[config.mk]
export PLATFORM = asap7
export DESIGN_NAME = axil_bram_ctrl
export DESIGN_NICKNAME = d
export VERILOG_FILES = /design/src/rtl/axil_bram_pkg.sv /design/src/rtl/axil_bram_ctrl.sv
export SDC_FILE = /design/constraint.sdc
export NUM_CORES = 1
export LEC_CHECK = 0
export BUFFER_PORTS_ARGS = -buffer_cell BUFx3_ASAP7_75t_R
export CAP_MARGIN = 20
export CORE_MARGIN = 0.75
export CORE_UTILIZATION = 45
export CORNER = WC
export DETAILED_ROUTE_END_ITERATION = 6
export HOLD_SLACK_MARGIN = 12.0
export PLACE_DENSITY = 0.77
export SYNTH_ARGS = -nofsm -noshare
export SYNTH_HDL_FRONTEND = slang
export SYNTH_SLANG_ARGS = --single-unit
[constraint.sdc]
# times in ps, capacitances in fF
create_clock -name clk -period 1650 [get_ports clk]
set_clock_uncertainty 5 [all_clocks]
set_input_delay 82.5 -clock clk [delete_from_list [all_inputs] [get_ports clk]]
set_output_delay 82.5 -clock clk [all_outputs]
set_load 10 [all_outputs]
[src/rtl/axil_bram_pkg.sv]
// axil_bram_pkg: shared types and helpers for the AXI4-Lite block-RAM controller.
// Holds the controller FSM state encoding, the AXI response codes and the
// byte-to-word address helpers used by axil_bram_ctrl.
package axil_bram_pkg;

    // Controller FSM states; one transaction in flight at a time.
    typedef enum logic [2:0] {
        IDLE    = 3'd0,
        WRITE   = 3'd1,
        WR_RESP = 3'd2,
        RD_WAIT = 3'd3,
        RD_RESP = 3'd4
    } state_t;

    // AXI response codes used on BRESP / RRESP.
    localparam logic [1:0] RESP_OKAY   = 2'b00;
    localparam logic [1:0] RESP_SLVERR = 2'b10;

    // Byte address to RAM word address: the two byte-lane bits are dropped,
    // the caller truncates the result to its RAM address width.
    function automatic logic [63:0] word_addr(input logic [63:0] byte_addr);
        return byte_addr >> 2;
    endfunction

    // True when the byte address has any bit set above the RAM's word range.
    function automatic logic addr_out_of_range(input logic [63:0] byte_addr,
                                               input int unsigned ram_addr_width);
        return (byte_addr >> (ram_addr_width + 2)) != 64'd0;
    endfunction

endpackage

[src/rtl/axil_bram_ctrl.sv]
// axil_bram_ctrl: AXI4-Lite slave driving one port of a synchronous block RAM.
//
// One transaction is in flight at a time. Reads and writes compete for the
// single RAM port through a round-robin pointer that starts at read priority.
// All outputs are registered. A granted transaction runs as:
//   write: grant cycle (AWREADY/WREADY pulse), RAM write cycle, then BVALID.
//   read : grant cycle (ARREADY pulse + RAM enable), RAM latency cycle, then RVALID.
// Either way the response is valid two cycles after the address handshake cycle.
//
// Optional feature: define AXIL_BRAM_RANGE_CHECK_EN to reject accesses whose
// byte address has bits set above ADDR_WIDTH+1 with SLVERR (no RAM access,
// read data zero). Without it, upper address bits are ignored and accesses
// alias into the RAM.
module axil_bram_ctrl
    import axil_bram_pkg::*;
#(
    parameter int ADDR_WIDTH     = 10,
    parameter int DATA_WIDTH     = 32,
    parameter int AXI_ADDR_WIDTH = 32
) (
    input  logic                      clk,
    input  logic                      rst,

    // AXI4-Lite write address / data / response
    input  logic [AXI_ADDR_WIDTH-1:0] s_awaddr,
    input  logic                      s_awvalid,
    output logic                      s_awready,
    input  logic [DATA_WIDTH-1:0]     s_wdata,
    input  logic [DATA_WIDTH/8-1:0]   s_wstrb,
    input  logic                      s_wvalid,
    output logic                      s_wready,
    output logic [1:0]                s_bresp,
    output logic                      s_bvalid,
    input  logic                      s_bready,

    // AXI4-Lite read address / data
    input  logic [AXI_ADDR_WIDTH-1:0] s_araddr,
    input  logic                      s_arvalid,
    output logic                      s_arready,
    output logic [DATA_WIDTH-1:0]     s_rdata,
    output logic [1:0]                s_rresp,
    output logic                      s_rvalid,
    input  logic                      s_rready,

    // Block RAM port
    output logic                      ram_en,
    output logic                      ram_we,
    output logic [DATA_WIDTH/8-1:0]   ram_wstrb,
    output logic [ADDR_WIDTH-1:0]     ram_addr,
    output logic [DATA_WIDTH-1:0]     ram_din,
    input  logic [DATA_WIDTH-1:0]     ram_dout
);

    localparam int STRB_WIDTH = DATA_WIDTH / 8;

    state_t                state;
    logic                  rd_priority;   // 1: read wins a tie, 0: write wins
    logic [STRB_WIDTH-1:0] wr_strb;       // strobes latched at the write grant
    logic                  wr_err;        // latched: write target out of range
    logic                  rd_err;        // latched: read target out of range

    logic                  wr_eligible;
    logic                  rd_eligible;
    logic                  grant_rd;
    logic                  grant_wr;
    logic                  wr_addr_bad;
    logic                  rd_addr_bad;

    // Address range qualification of the incoming requests.
`ifdef AXIL_BRAM_RANGE_CHECK_EN
    assign wr_addr_bad = addr_out_of_range(64'(s_awaddr), ADDR_WIDTH);
    assign rd_addr_bad = addr_out_of_range(64'(s_araddr), ADDR_WIDTH);
`else
    assign wr_addr_bad = 1'b0;
    assign rd_addr_bad = 1'b0;
`endif

    // Arbitration between an eligible read and an eligible write in IDLE.
    always_comb begin
        // NOTE: every signal gets a default first so no path can leave it unassigned and infer a latch.
        wr_eligible = 1'b0;
        rd_eligible = 1'b0;
        grant_rd    = 1'b0;
        grant_wr    = 1'b0;
        if (state == IDLE) begin
            // A write needs both address and data; neither half is taken alone.
            wr_eligible = s_awvalid && s_wvalid;
            rd_eligible = s_arvalid;
            grant_rd    = rd_eligible && (!wr_eligible || rd_priority);
            grant_wr    = wr_eligible && !grant_rd;
        end
    end

    // Controller FSM with all AXI and RAM outputs registered.
    always_ff @(posedge clk or posedge rst) begin
        if (rst) begin
            // NOTE: sequential state uses non-blocking assignments so every register updates from pre-edge values.
            state       <= IDLE;
            rd_priority <= 1'b1;
            wr_strb     <= '0;
            wr_err      <= 1'b0;
            rd_err      <= 1'b0;
            s_awready   <= 1'b0;
            s_wready    <= 1'b0;
            s_bresp     <= RESP_OKAY;
            s_bvalid    <= 1'b0;
            s_arready   <= 1'b0;
            s_rdata     <= '0;
            s_rresp     <= RESP_OKAY;
            s_rvalid    <= 1'b0;
            ram_en      <= 1'b0;
            ram_we      <= 1'b0;
            ram_wstrb   <= '0;
            ram_addr    <= '0;
            ram_din     <= '0;
        end else begin
            case (state)
                IDLE: begin
                    if (grant_rd) begin
                        // Read grant: the RAM is enabled in the ARREADY cycle itself.
                        s_arready   <= 1'b1;
                        ram_en      <= !rd_addr_bad;
                        ram_we      <= 1'b0;
                        ram_wstrb   <= '0;
                        ram_addr    <= ADDR_WIDTH'(word_addr(64'(s_araddr)));
                        rd_err      <= rd_addr_bad;
                        rd_priority <= 1'b0;
                        state       <= RD_WAIT;
                    end else if (grant_wr) begin
                        // Write grant: capture the whole request, write it next cycle.
                        s_awready   <= 1'b1;
                        s_wready    <= 1'b1;
                        ram_addr    <= ADDR_WIDTH'(word_addr(64'(s_awaddr)));
                        ram_din     <= s_wdata;
                        wr_strb     <= s_wstrb;
                        wr_err      <= wr_addr_bad;
                        rd_priority <= 1'b1;
                        state       <= WRITE;
                    end
                end

                WRITE: begin
                    if (s_awready) begin
                        // Handshake cycle done: issue the single RAM write cycle.
                        s_awready <= 1'b0;
                        s_wready  <= 1'b0;
                        ram_en    <= !wr_err;
                        ram_we    <= !wr_err;
                        ram_wstrb <= wr_err ? '0 : wr_strb;
                    end else begin
                        // RAM write cycle done: raise the response.
                        ram_en    <= 1'b0;
                        ram_we    <= 1'b0;
                        ram_wstrb <= '0;
                        s_bvalid  <= 1'b1;
                        s_bresp   <= wr_err ? RESP_SLVERR : RESP_OKAY;
                        state     <= WR_RESP;
                    end
                end

                WR_RESP: begin
                    if (s_bready) begin
                        s_bvalid <= 1'b0;
                        s_bresp  <= RESP_OKAY;
                        state    <= IDLE;
                    end
                end

                RD_WAIT: begin
                    if (s_arready) begin
                        // RAM sampled the address at this edge; data appears next cycle.
                        s_arready <= 1'b0;
                        ram_en    <= 1'b0;
                    end else begin
                        // RAM output is valid now: capture it into the response register.
                        s_rdata  <= rd_err ? '0 : ram_dout;
                        s_rresp  <= rd_err ? RESP_SLVERR : RESP_OKAY;
                        s_rvalid <= 1'b1;
                        state    <= RD_RESP;
                    end
                end

                RD_RESP: begin
                    if (s_rready) begin
                        s_rvalid <= 1'b0;
                        state    <= IDLE;
                    end
                end

                default: begin
                    state <= IDLE;
                end
            endcase
        end
    end

endmodule

==> flow_metrics.py, run 1 <==
metrics = {
    "power_and_ir_drop": {
        "ir_drop_mv": 1.62,
        "p_leak_nw": 847,
        "power_density_mw_per_mm2": 4100,
    },
    "yosys": {
        "synth_top_area_share_pct": 58.0,
        "synth.cell_area_um2": 60.8,
        "synth_seq_area_share_pct": 58.0,
        "yosys_warnings": 1,
        "synth_largest_area_cell": "DFFASRHQNx1",
        "synthArstFlopShare_pct": 100,
        "synth_seq_cells": 93,
        "synthFlopType": "DFFASRHQNx1",
        "synthTopCellsByArea": "DFFASRHQNx1 (58%), OA21x2 (12%), INVx1 (6.5%), NAND2x1 (6.2%), AO21x1 (5.0%)",
        "synthCells": 404,
        "postSynthAreaPerCell_um2": 0.150,
        "synth_cell_types": 22,
    },
    "grt": {
        "grt_pass1_vias": 4937,
        "grt_first_pass_wirelength_mm": 2.24,
        "grt-ovfl-total": 0,
        "grt.total_usage_pct": 9.90,
        "grt_max_degree": 63,
    },
    "die": {
        "die_area_um2": 172,
        "die_w_um": 13.1,
        "core_area_um2": 132,
        "ios": 228,
        "die_h_um": 13.1,
        "num_rows": 42,
        "initial_core_util_pct": 46.2,
    },
    "cts": {
        "cts_tree": "built",
        "cts_buffers": 9,
        "cts_buffer_depth": 2,
        "cts_max_level": 3,
        "ctsResizeCount": 0,
        "cts-root-buf": "BUFx4",
        "worstSkewPairLatency_ps": 94,
        "clock_sinks": 93,
        "path_clk_slew_ps": 38,
    },
    "detailed_routing": {
        "drt-m2-wl_um": 456,
        "wirelength_mm": 1.36,
        "wl_per_cell_um": 1.64,
        "antenna_left": 0,
        "m4_length_um": 111,
        "route.m3.wl_um": 661,
        "drc": 0,
        "vias": 4947,
        "viasPerCell": 5.97,
        "drtIter0Drc": 147,
        "drt-pass1-iter-count": 4,
    },
    "finish": {
        "insertedDiodeCount": 0,
        "instances_no_fill": 828,
        "final_layout_size_suffix_gt1_share_pct": 48.4,
        "fin_util_pct": 67.1,
        "n_fill_cell": 689,
        "nets": 878,
        "area_growth_pct": 45.2,
    },
    "place": {
        "dp_cells": 738,
        "gp_congestion": 0.555,
        "portBuffers": 179,
        "detailed_place_hpwl_um": 973,
    },
    "worst_setup_path": {
        "critPathLaunch": "state[1]",
        "arrival_ps": 725,
        "reg2reg_from": "state[1]",
        "crit_type": "flop to flop",
        "cp-start-kind": "flop",
        "cp.required_ps": 1712,
        "critPathCaptureType": "flop",
        "path_max_fanout": 36,
    },
    "sta": {
        "maxSlewViolCount": 0,
        "min_period_ps": 663,
        "hold_violations": 0,
        "slew-limit-headroom_pct": 13.0,
        "fin_crit_sh_pct": 40.2,
        "rsz0062_at_grt": "no",
        "timing.hold.ws_ps": 19.1,
        "worst_pin_slew_ps": 278,
        "timing.fmax_mhz": 1510,
        "fin_setup_tns_ps": 0,
        "setup_viol": 0,
    },
    "flow_run": {
        "cap_violations": 0,
    },
    "worst_hold_path": {
        "hp-class": "input pin to flop",
        "hp-start": "s_araddr[11]",
    },
    "status": {
        "status": "finished clean",
    },
}
## sequential cells by signal, indices dropped and copies added, names as in the netlist
name         flops
ram_din         32
s_rdata         32
ram_addr        10
ram_wstrb        4
wr_strb          4
state            3
ram_en           1
ram_we           1
rd_priority      1
s_arready        1
s_awready        1
s_bvalid         1
s_rvalid         1
s_wready         1
## cell type report
cell class	count	area [um2]	area share, %
repair buffers	259	21.5	24.3
clock inverters	2	0.160	0.182
flip-flops and latches	93	35.3	39.9
well taps	84	2.45	2.77
clock buffers	14	1.65	1.87
inverters	90	3.98	4.51
multi-input cells	189	19.1	21.6
tie cells	97	4.24	4.81
## timing repair
| item | 4_1_cts | 5_1_grt |
|---|---|---|
| setup buffers | 0 | 0 |
| hold buffers | 69 | 5 |
| endpoints found under the hold margin | 69 | 5 |
## through the flow
step / power, mW / area, um2 / setup slack, ps
floorplan: 0.285 / 65.0 / 995
global placement: 0.329 / 81.1 / 989
detailed placement: 0.330 / 81.1 / 985
CTS: 0.364 / 87.9 / 980
global route: 0.373 / 88.3 / 956
finish: 0.362 / 88.3 / 987
## critical path, stage by stage (launching register included)
cell,delay (ps)
DFFASRHQNx1,147
AND3x1,46
BUFx2,84
NAND2x1,170
BUFx2,122
OA21x2,55
## Yosys cell counts, drive strengths merged (3+ instances only)
cell type and instances:
AND3 6, AO21 36, AO222 10, AOI21 4
BUF 30, DFFASRHQN 93, INV 90, NAND2 43
OA21 70, OAI21 4, OAI22 4, OR3 3
OR4 4
## layer usage
metal  vias up  global-route usage [%]  share of wire (%)
M1        1851                       -                  -
M2        2611                    20.1                 34
M3         334                    19.3                 49
M4         151                    2.90                8.2
M5           0                    6.89                9.4
M6           0                       0                  0
M7           -                       0                  0
## worst paths after layout
kind	end	slack (ps)	cells after the start
max in group asynchronous	rd_priority	1310	4
worst max register to register	ram_din[20]	987	5
min in group asynchronous	ram_din[18]	39	3
worst min-delay path	ram_addr[9]	19	2
worst max-delay path	ram_din[20]	987	5
worst min register to register	ram_we	78	1
## cells in the final DEF (no fill, tap or decap), types with 4 or more instances in the layout
master / Yosys / routed
OR4x1: 4 / 4
AOI21x1: 4 / 4
OAI21x1: 4 / 4
AND3x1: 6 / 6
BUFx3: 3 / 179
OA21x2: 70 / 70
AO21x1: 35 / 35
BUFx2: 24 / 82
TIEHIx1: 1 / 93
TIELOx1: 1 / 4
INVx1: 90 / 89
BUFx4: 0 / 9
DFFASRHQNx1: 93 / 93
NAND2x1: 43 / 43
AO222x2: 10 / 10
OAI22x1: 4 / 4
## power breakdown
group          total [mW]  internal [mW]  switching (mW)  leakage, nW
registers           0.107         0.0922          0.0148          235
logic               0.224         0.0809           0.142          581
clock network      0.0313         0.0146          0.0167         31.0
total               0.362          0.188           0.174          847
## cell families (layout without fill, tap and decap cells)
| kind of cell | count (synthesis) | after routing | share of synthesized area, % |
|---|---|---|---|
| buffers and inverters | 120 | 365 | 10.5 |
| AO/OA/AOI/OAI | 130 | 130 | 22.8 |
| flip-flops | 93 | 93 | 58.0 |
| other | 2 | 97 | 0.144 |
| AND/OR/NAND/NOR | 59 | 59 | 8.61 |
Power figures use the tool's default switching activity.
==> run 2, diff against run 1 <==
==> constraint.sdc (replaced) <==
# times in ps, capacitances in fF
create_clock -name clk -period 615 [get_ports clk]
set_clock_uncertainty 5 [all_clocks]
set_input_delay 30.75 -clock clk [delete_from_list [all_inputs] [get_ports clk]]
set_output_delay 30.75 -clock clk [all_outputs]
set_load 10 [all_outputs]
==> run 2 against run 1 <==
Clock power rose to 2.8 times the previous value. Global-route usage up 1.0 points. Sequential share of layout area decreased by 5.2 points. Via count is 19% higher. Die area is the same. Worst setup slack got worse by 900 ps. Combinational power grew to 3.1 times the previous value. Critical path depth stayed put. Clock-buffer cell count down 1. Sequential power rose to 2.7 times the previous value. Fmax grew 27%. Register-to-register slack lost 900 ps. Largest power group unchanged.
==> flow_metrics.py, run 2 (synthesis results as in run 1) <==
metrics = {
    "grt": {
        "grt_pass1_vias": 5272,
        "grt_max_degree": 68,
        "grt.total_usage_pct": 10.9,
        "grt_first_pass_wirelength_mm": 2.46,
        "grt-ovfl-total": 0,
    },
    "detailed_routing": {
        "viasPerCell": 5.84,
        "antenna_left": 0,
        "wirelength_mm": 1.65,
        "drt-pass1-iter-count": 4,
        "drtIter0Drc": 150,
        "drc": 0,
        "wl_per_cell_um": 1.64,
        "vias": 5872,
    },
    "finish": {
        "layout_commonest_cell": "BUFx2",
        "fin_util_pct": 77.0,
        "design_area_um2": 101,
        "insertedDiodeCount": 0,
        "top_regs": "ram_din (32), s_rdata (32), ram_addr (10)",
        "nets": 1056,
        "final_cell_mix": "BUFx2 (255), BUFx3 (181), DFFASRHQNx1 (93), TIEHIx1 (93), INVx1 (89)",
        "final_layout_size_suffix_gt1_share_pct": 58.3,
        "area_growth_pct": 66.8,
    },
    "sta": {
        "worst_pin_slew_ps": 251,
        "slew-limit-headroom_pct": 21.6,
        "timing.fmax_mhz": 1910,
        "fin_crit_sh_pct": 85.1,
        "rsz0062_at_grt": "no",
        "hold_violations": 0,
        "fin_setup_tns_ps": 0,
        "setup_viol": 0,
        "maxSlewViolCount": 0,
        "timing.hold.ws_ps": 14.6,
        "min_period_ps": 523,
    },
    "worst_setup_path": {
        "cp.required_ps": 675,
        "crit_type": "flop to flop",
        "cp_slowest_stage_delay_ps": 146,
        "critPathMostFrequentCell": "BUFx2",
        "critPathCaptureType": "flop",
        "r2r_cells": 5,
        "arrival_ps": 584,
        "path_max_fanout": 33,
        "cp-start-kind": "flop",
        "cp_slowest_cell": "DFFASRHQNx1",
        "crit_chain": "AND3x1 -> BUFx2 -> AND2x2 -> AO222x2 -> BUFx2",
    },
    "cts": {
        "cts_max_level": 3,
        "cts_buffers": 9,
        "clock_sinks": 93,
        "cts_buffer_depth": 2,
        "worstSkewPairLatency_ps": 94,
        "cts_setup_buffers": 0,
        "cts-root-buf": "BUFx4",
        "hold_buffers": 153,
        "path_clk_slew_ps": 41,
        "ctsResizeCount": 0,
        "cts_tree": "built",
    },
    "die": {
        "core_area_um2": 132,
        "num_rows": 42,
        "initial_core_util_pct": 46.2,
        "die_w_um": 13.1,
        "die_area_um2": 172,
        "ios": 228,
        "die_h_um": 13.1,
    },
    "place": {
        "post_dp_cell_area_um2": 81.2,
        "detailed_place_hpwl_um": 971,
        "portBuffers": 179,
        "gp_congestion": 0.562,
    },
    "power_and_ir_drop": {
        "ir_drop_mv": 4.51,
        "power_density_mw_per_mm2": 10500,
        "p_leak_nw": 1020,
        "power_mw": 1.06,
    },
    "worst_hold_path": {
        "holdPathStages": 4,
        "hp-class": "input pin to flop",
    },
    "status": {
        "status": "finished clean",
    },
    "flow_run": {
        "cap_violations": 0,
    },
}
==> run 2: cell types whose count changed in the layout (fill, tap and decap cells not counted), sizes merged <==
cell,delta
BUF,+177
==> run 2: cell type report <==
type	count	area (um2)
sequential	93	35.3
timing repair buffer	437	34.6
fill	582	30.3
multi-input combinational	189	19.1
tie	97	4.24
inverter	90	3.98
tap	84	2.45
clock buffer	13	1.68
clock inverter	2	0.160
==> run 2: through the flow <==
stage | instances | setup WS [ps]
6_report | 1005 | 91.6
5_1_grt | 1005 | 77.6
3_5_place_dp | 738 | 132
3_3_place_gp | 738 | 136
4_1_cts | 906 | 127
2_1_floorplan | 499 | 12.2
==> run 2: final timing paths <==
check                      slack (ps)          end       from
hold / removal                     15  rd_priority  s_arvalid
min in group asynchronous          35  ram_din[18]        rst
setup reg to reg                   92  ram_addr[1]   state[0]
max in group asynchronous         378  ram_din[22]        rst
setup / recovery                   92  ram_addr[1]   state[0]
hold reg to reg                    78       ram_en     ram_en
==> run 2: where the power goes <==
group	switching [mW]	internal, mW	total [mW]	leakage [nW]
sequential	0.0411	0.247	0.289	235
combinational	0.409	0.278	0.688	754
clock	0.0453	0.0410	0.0864	32.4
total	0.496	0.566	1.06	1020
==> run 2: routing by layer <==
layer,track usage (%),routed length [um],up-vias
M5,6.25,120,2
M1,-,-,2206
M3,23.3,897,438
M6,0,0,2
M7,0,0,-
M2,21.0,502,3076
M4,2.94,130,148
==> run 2: worst max-delay path, delay by kind of cell, from the launching register on <==
kind	cells	cell delay, ps
buffers and inverters	2	133
AO/OA/AOI/OAI	1	52
flip-flops	1	146
AND/OR/NAND/NOR	2	156
==> run 3, diff against run 2 <==
--- a/config.mk
+++ b/config.mk
@@ -13,6 +13,7 @@
 export DETAILED_ROUTE_END_ITERATION = 6
 export HOLD_SLACK_MARGIN = 12.0
 export PLACE_DENSITY = 0.77
+export RECOVER_POWER = 50
 export SYNTH_ARGS = -nofsm -noshare
 export SYNTH_HDL_FRONTEND = slang
 export SYNTH_SLANG_ARGS = --single-unit
==> run 3 against run 2 <==
First-iteration DRC count down 4.7%. Clock power about the same. Die area unchanged. Utilization down 0.49 points. Global-route usage unchanged. Sequential share of layout area up 0.22 points. Combinational power down 2%. Sequential power about the same. Critical path type unchanged. Wire length up 0.30%. Design area down 0.63%. Non-clock buffer count unchanged. Critical endpoint unchanged. Fmax about the same.
==> flow_metrics.py, run 3 (synthesis results as in run 1) <==
metrics = {
    "cts": {
        "cts-root-buf": "BUFx4",
        "cts_max_level": 3,
        "ctsResizeCount": 0,
        "path_clk_slew_ps": 41,
        "cts_buffer_depth": 2,
        "worstSkewPairLatency_ps": 94,
        "cts_setup_buffers": 0,
        "clock_sinks": 93,
        "cts_tree": "built",
        "hold_buffers": 153,
        "cts_buffers": 9,
    },
    "finish": {
        "insertedDiodeCount": 0,
        "area_growth_pct": 65.7,
        "top_regs": "ram_din (32), s_rdata (32), ram_addr (10)",
        "final_cell_mix": "BUFx2 (299), BUFx3 (137), DFFASRHQNx1 (93), TIEHIx1 (93), INVx1 (89)",
        "final_layout_size_suffix_gt1_share_pct": 58.3,
        "layout_commonest_cell": "BUFx2",
        "nets": 1056,
    },
    "grt": {
        "grt_first_pass_wirelength_mm": 2.46,
        "grt-ovfl-total": 0,
        "grt.total_usage_pct": 10.9,
        "grt_pass1_vias": 5272,
        "grt_max_degree": 68,
    },
    "power_and_ir_drop": {
        "power_mw": 1.05,
        "power_density_mw_per_mm2": 10400,
        "p_leak_nw": 1000,
        "ir_drop_mv": 4.37,
    },
    "detailed_routing": {
        "viasPerCell": 5.84,
        "wirelength_mm": 1.66,
        "antenna_left": 0,
        "drt-pass1-iter-count": 4,
        "drc": 0,
        "wl_per_cell_um": 1.65,
        "vias": 5868,
        "drtIter0Drc": 143,
    },
    "worst_setup_path": {
        "crit_chain": "AND3x1 -> BUFx2 -> AND2x2 -> AO222x2 -> BUFx2",
        "arrival_ps": 584,
        "critPathMostFrequentCell": "BUFx2",
        "cp-start-kind": "flop",
        "r2r-end": "ram_addr[1]",
        "reg2reg_from": "state[0]",
        "crit_type": "flop to flop",
        "path_max_fanout": 33,
        "reg2reg_setup_slack_ps": 92,
        "critPathCaptureType": "flop",
        "cp.required_ps": 676,
        "cp_slowest_cell": "DFFASRHQNx1",
        "cp_slowest_stage_delay_ps": 146,
        "r2r_cells": 5,
    },
    "sta": {
        "rsz0062_at_grt": "no",
        "timing.fmax_mhz": 1910,
        "maxSlewViolCount": 0,
        "fin_crit_sh_pct": 85.1,
        "hold_violations": 0,
        "setup_viol": 0,
        "slew-limit-headroom_pct": 21.7,
        "worst_pin_slew_ps": 251,
        "min_period_ps": 523,
        "fin_setup_tns_ps": 0,
    },
    "die": {
        "die_h_um": 13.1,
        "num_rows": 42,
        "die_w_um": 13.1,
        "initial_core_util_pct": 46.2,
        "die_area_um2": 172,
        "ios": 228,
        "core_area_um2": 132,
    },
    "place": {
        "gp_congestion": 0.562,
        "portBuffers": 179,
        "detailed_place_hpwl_um": 971,
    },
    "worst_hold_path": {
        "hp-class": "input pin to flop",
        "hold_end": "s_awready",
        "holdPathStages": 4,
        "hp-start": "s_arvalid",
    },
    "status": {
        "status": "finished clean",
    },
    "flow_run": {
        "cap_violations": 0,
    },
}
[run 3: cell types whose count changed in the layout (fill, tap and decap cells not counted)]
cell,previous run,this run
BUFx2,255,299
BUFx3,181,137
[run 3: worst max path at each step]
stage | end | cells after the start | start | slack (ps)
3_5_place_dp | ram_addr[1] | 4 | state[0] | 132
3_3_place_gp | state[1] | 5 | state[0] | 136
4_1_cts | ram_addr[1] | 4 | state[0] | 127
5_1_grt | ram_addr[1] | 5 | state[0] | 78
6_report | ram_addr[1] | 5 | state[0] | 92
2_1_floorplan | rd_priority | 1 | rst | 12
[run 3: area by class of cell]
type | instances | area (um2)
multi-input combinational | 189 | 19.1
inverter | 90 | 3.98
clock inverter | 2 | 0.160
fill | 611 | 30.9
sequential | 93 | 35.3
clock buffer | 13 | 1.68
tap | 84 | 2.45
tie | 97 | 4.24
timing repair buffer | 437 | 33.9
[run 3: worst max-delay path: cells and delay by family (launching register included)]
kind	cells	cell delay, ps
compound gates	1	52
buf+inv	2	134
flops	1	146
simple gates	2	155
[run 3: stage by stage]
stage | cell area (um2) | setup slack (ps) | hold slack [ps] | instances | utilization, %
after floorplan | 65.0 | 12.2 | 40.6 | 499 | -
after global placement | 81.2 | 136 | 63.8 | 738 | 61.7
after detailed placement | 81.2 | 132 | 64.1 | 738 | 61.7
final | 101 | 91.5 | 15.0 | 1005 | 76.5
after global routing | 101 | 77.6 | 12.6 | 1005 | 76.5
after CTS | 94.2 | 127 | -44.4 | 906 | 71.5
[run 3: metal layers]
layer / vias up / wire length [um] / global-route usage (%)
M2: 3052 / 498 / 21.0
M4: 149 / 137 / 2.94
M5: 2 / 124 / 6.25
M7: - / 0 / 0
M6: 2 / 0 / 0
M3: 457 / 894 / 23.3
M1: 2206 / - / -
[run 3: where the power goes]
part           total (mW)  internal [mW]  switching, mW
combinational       0.674          0.266          0.408
sequential          0.289          0.247         0.0410
clock              0.0865         0.0410         0.0454
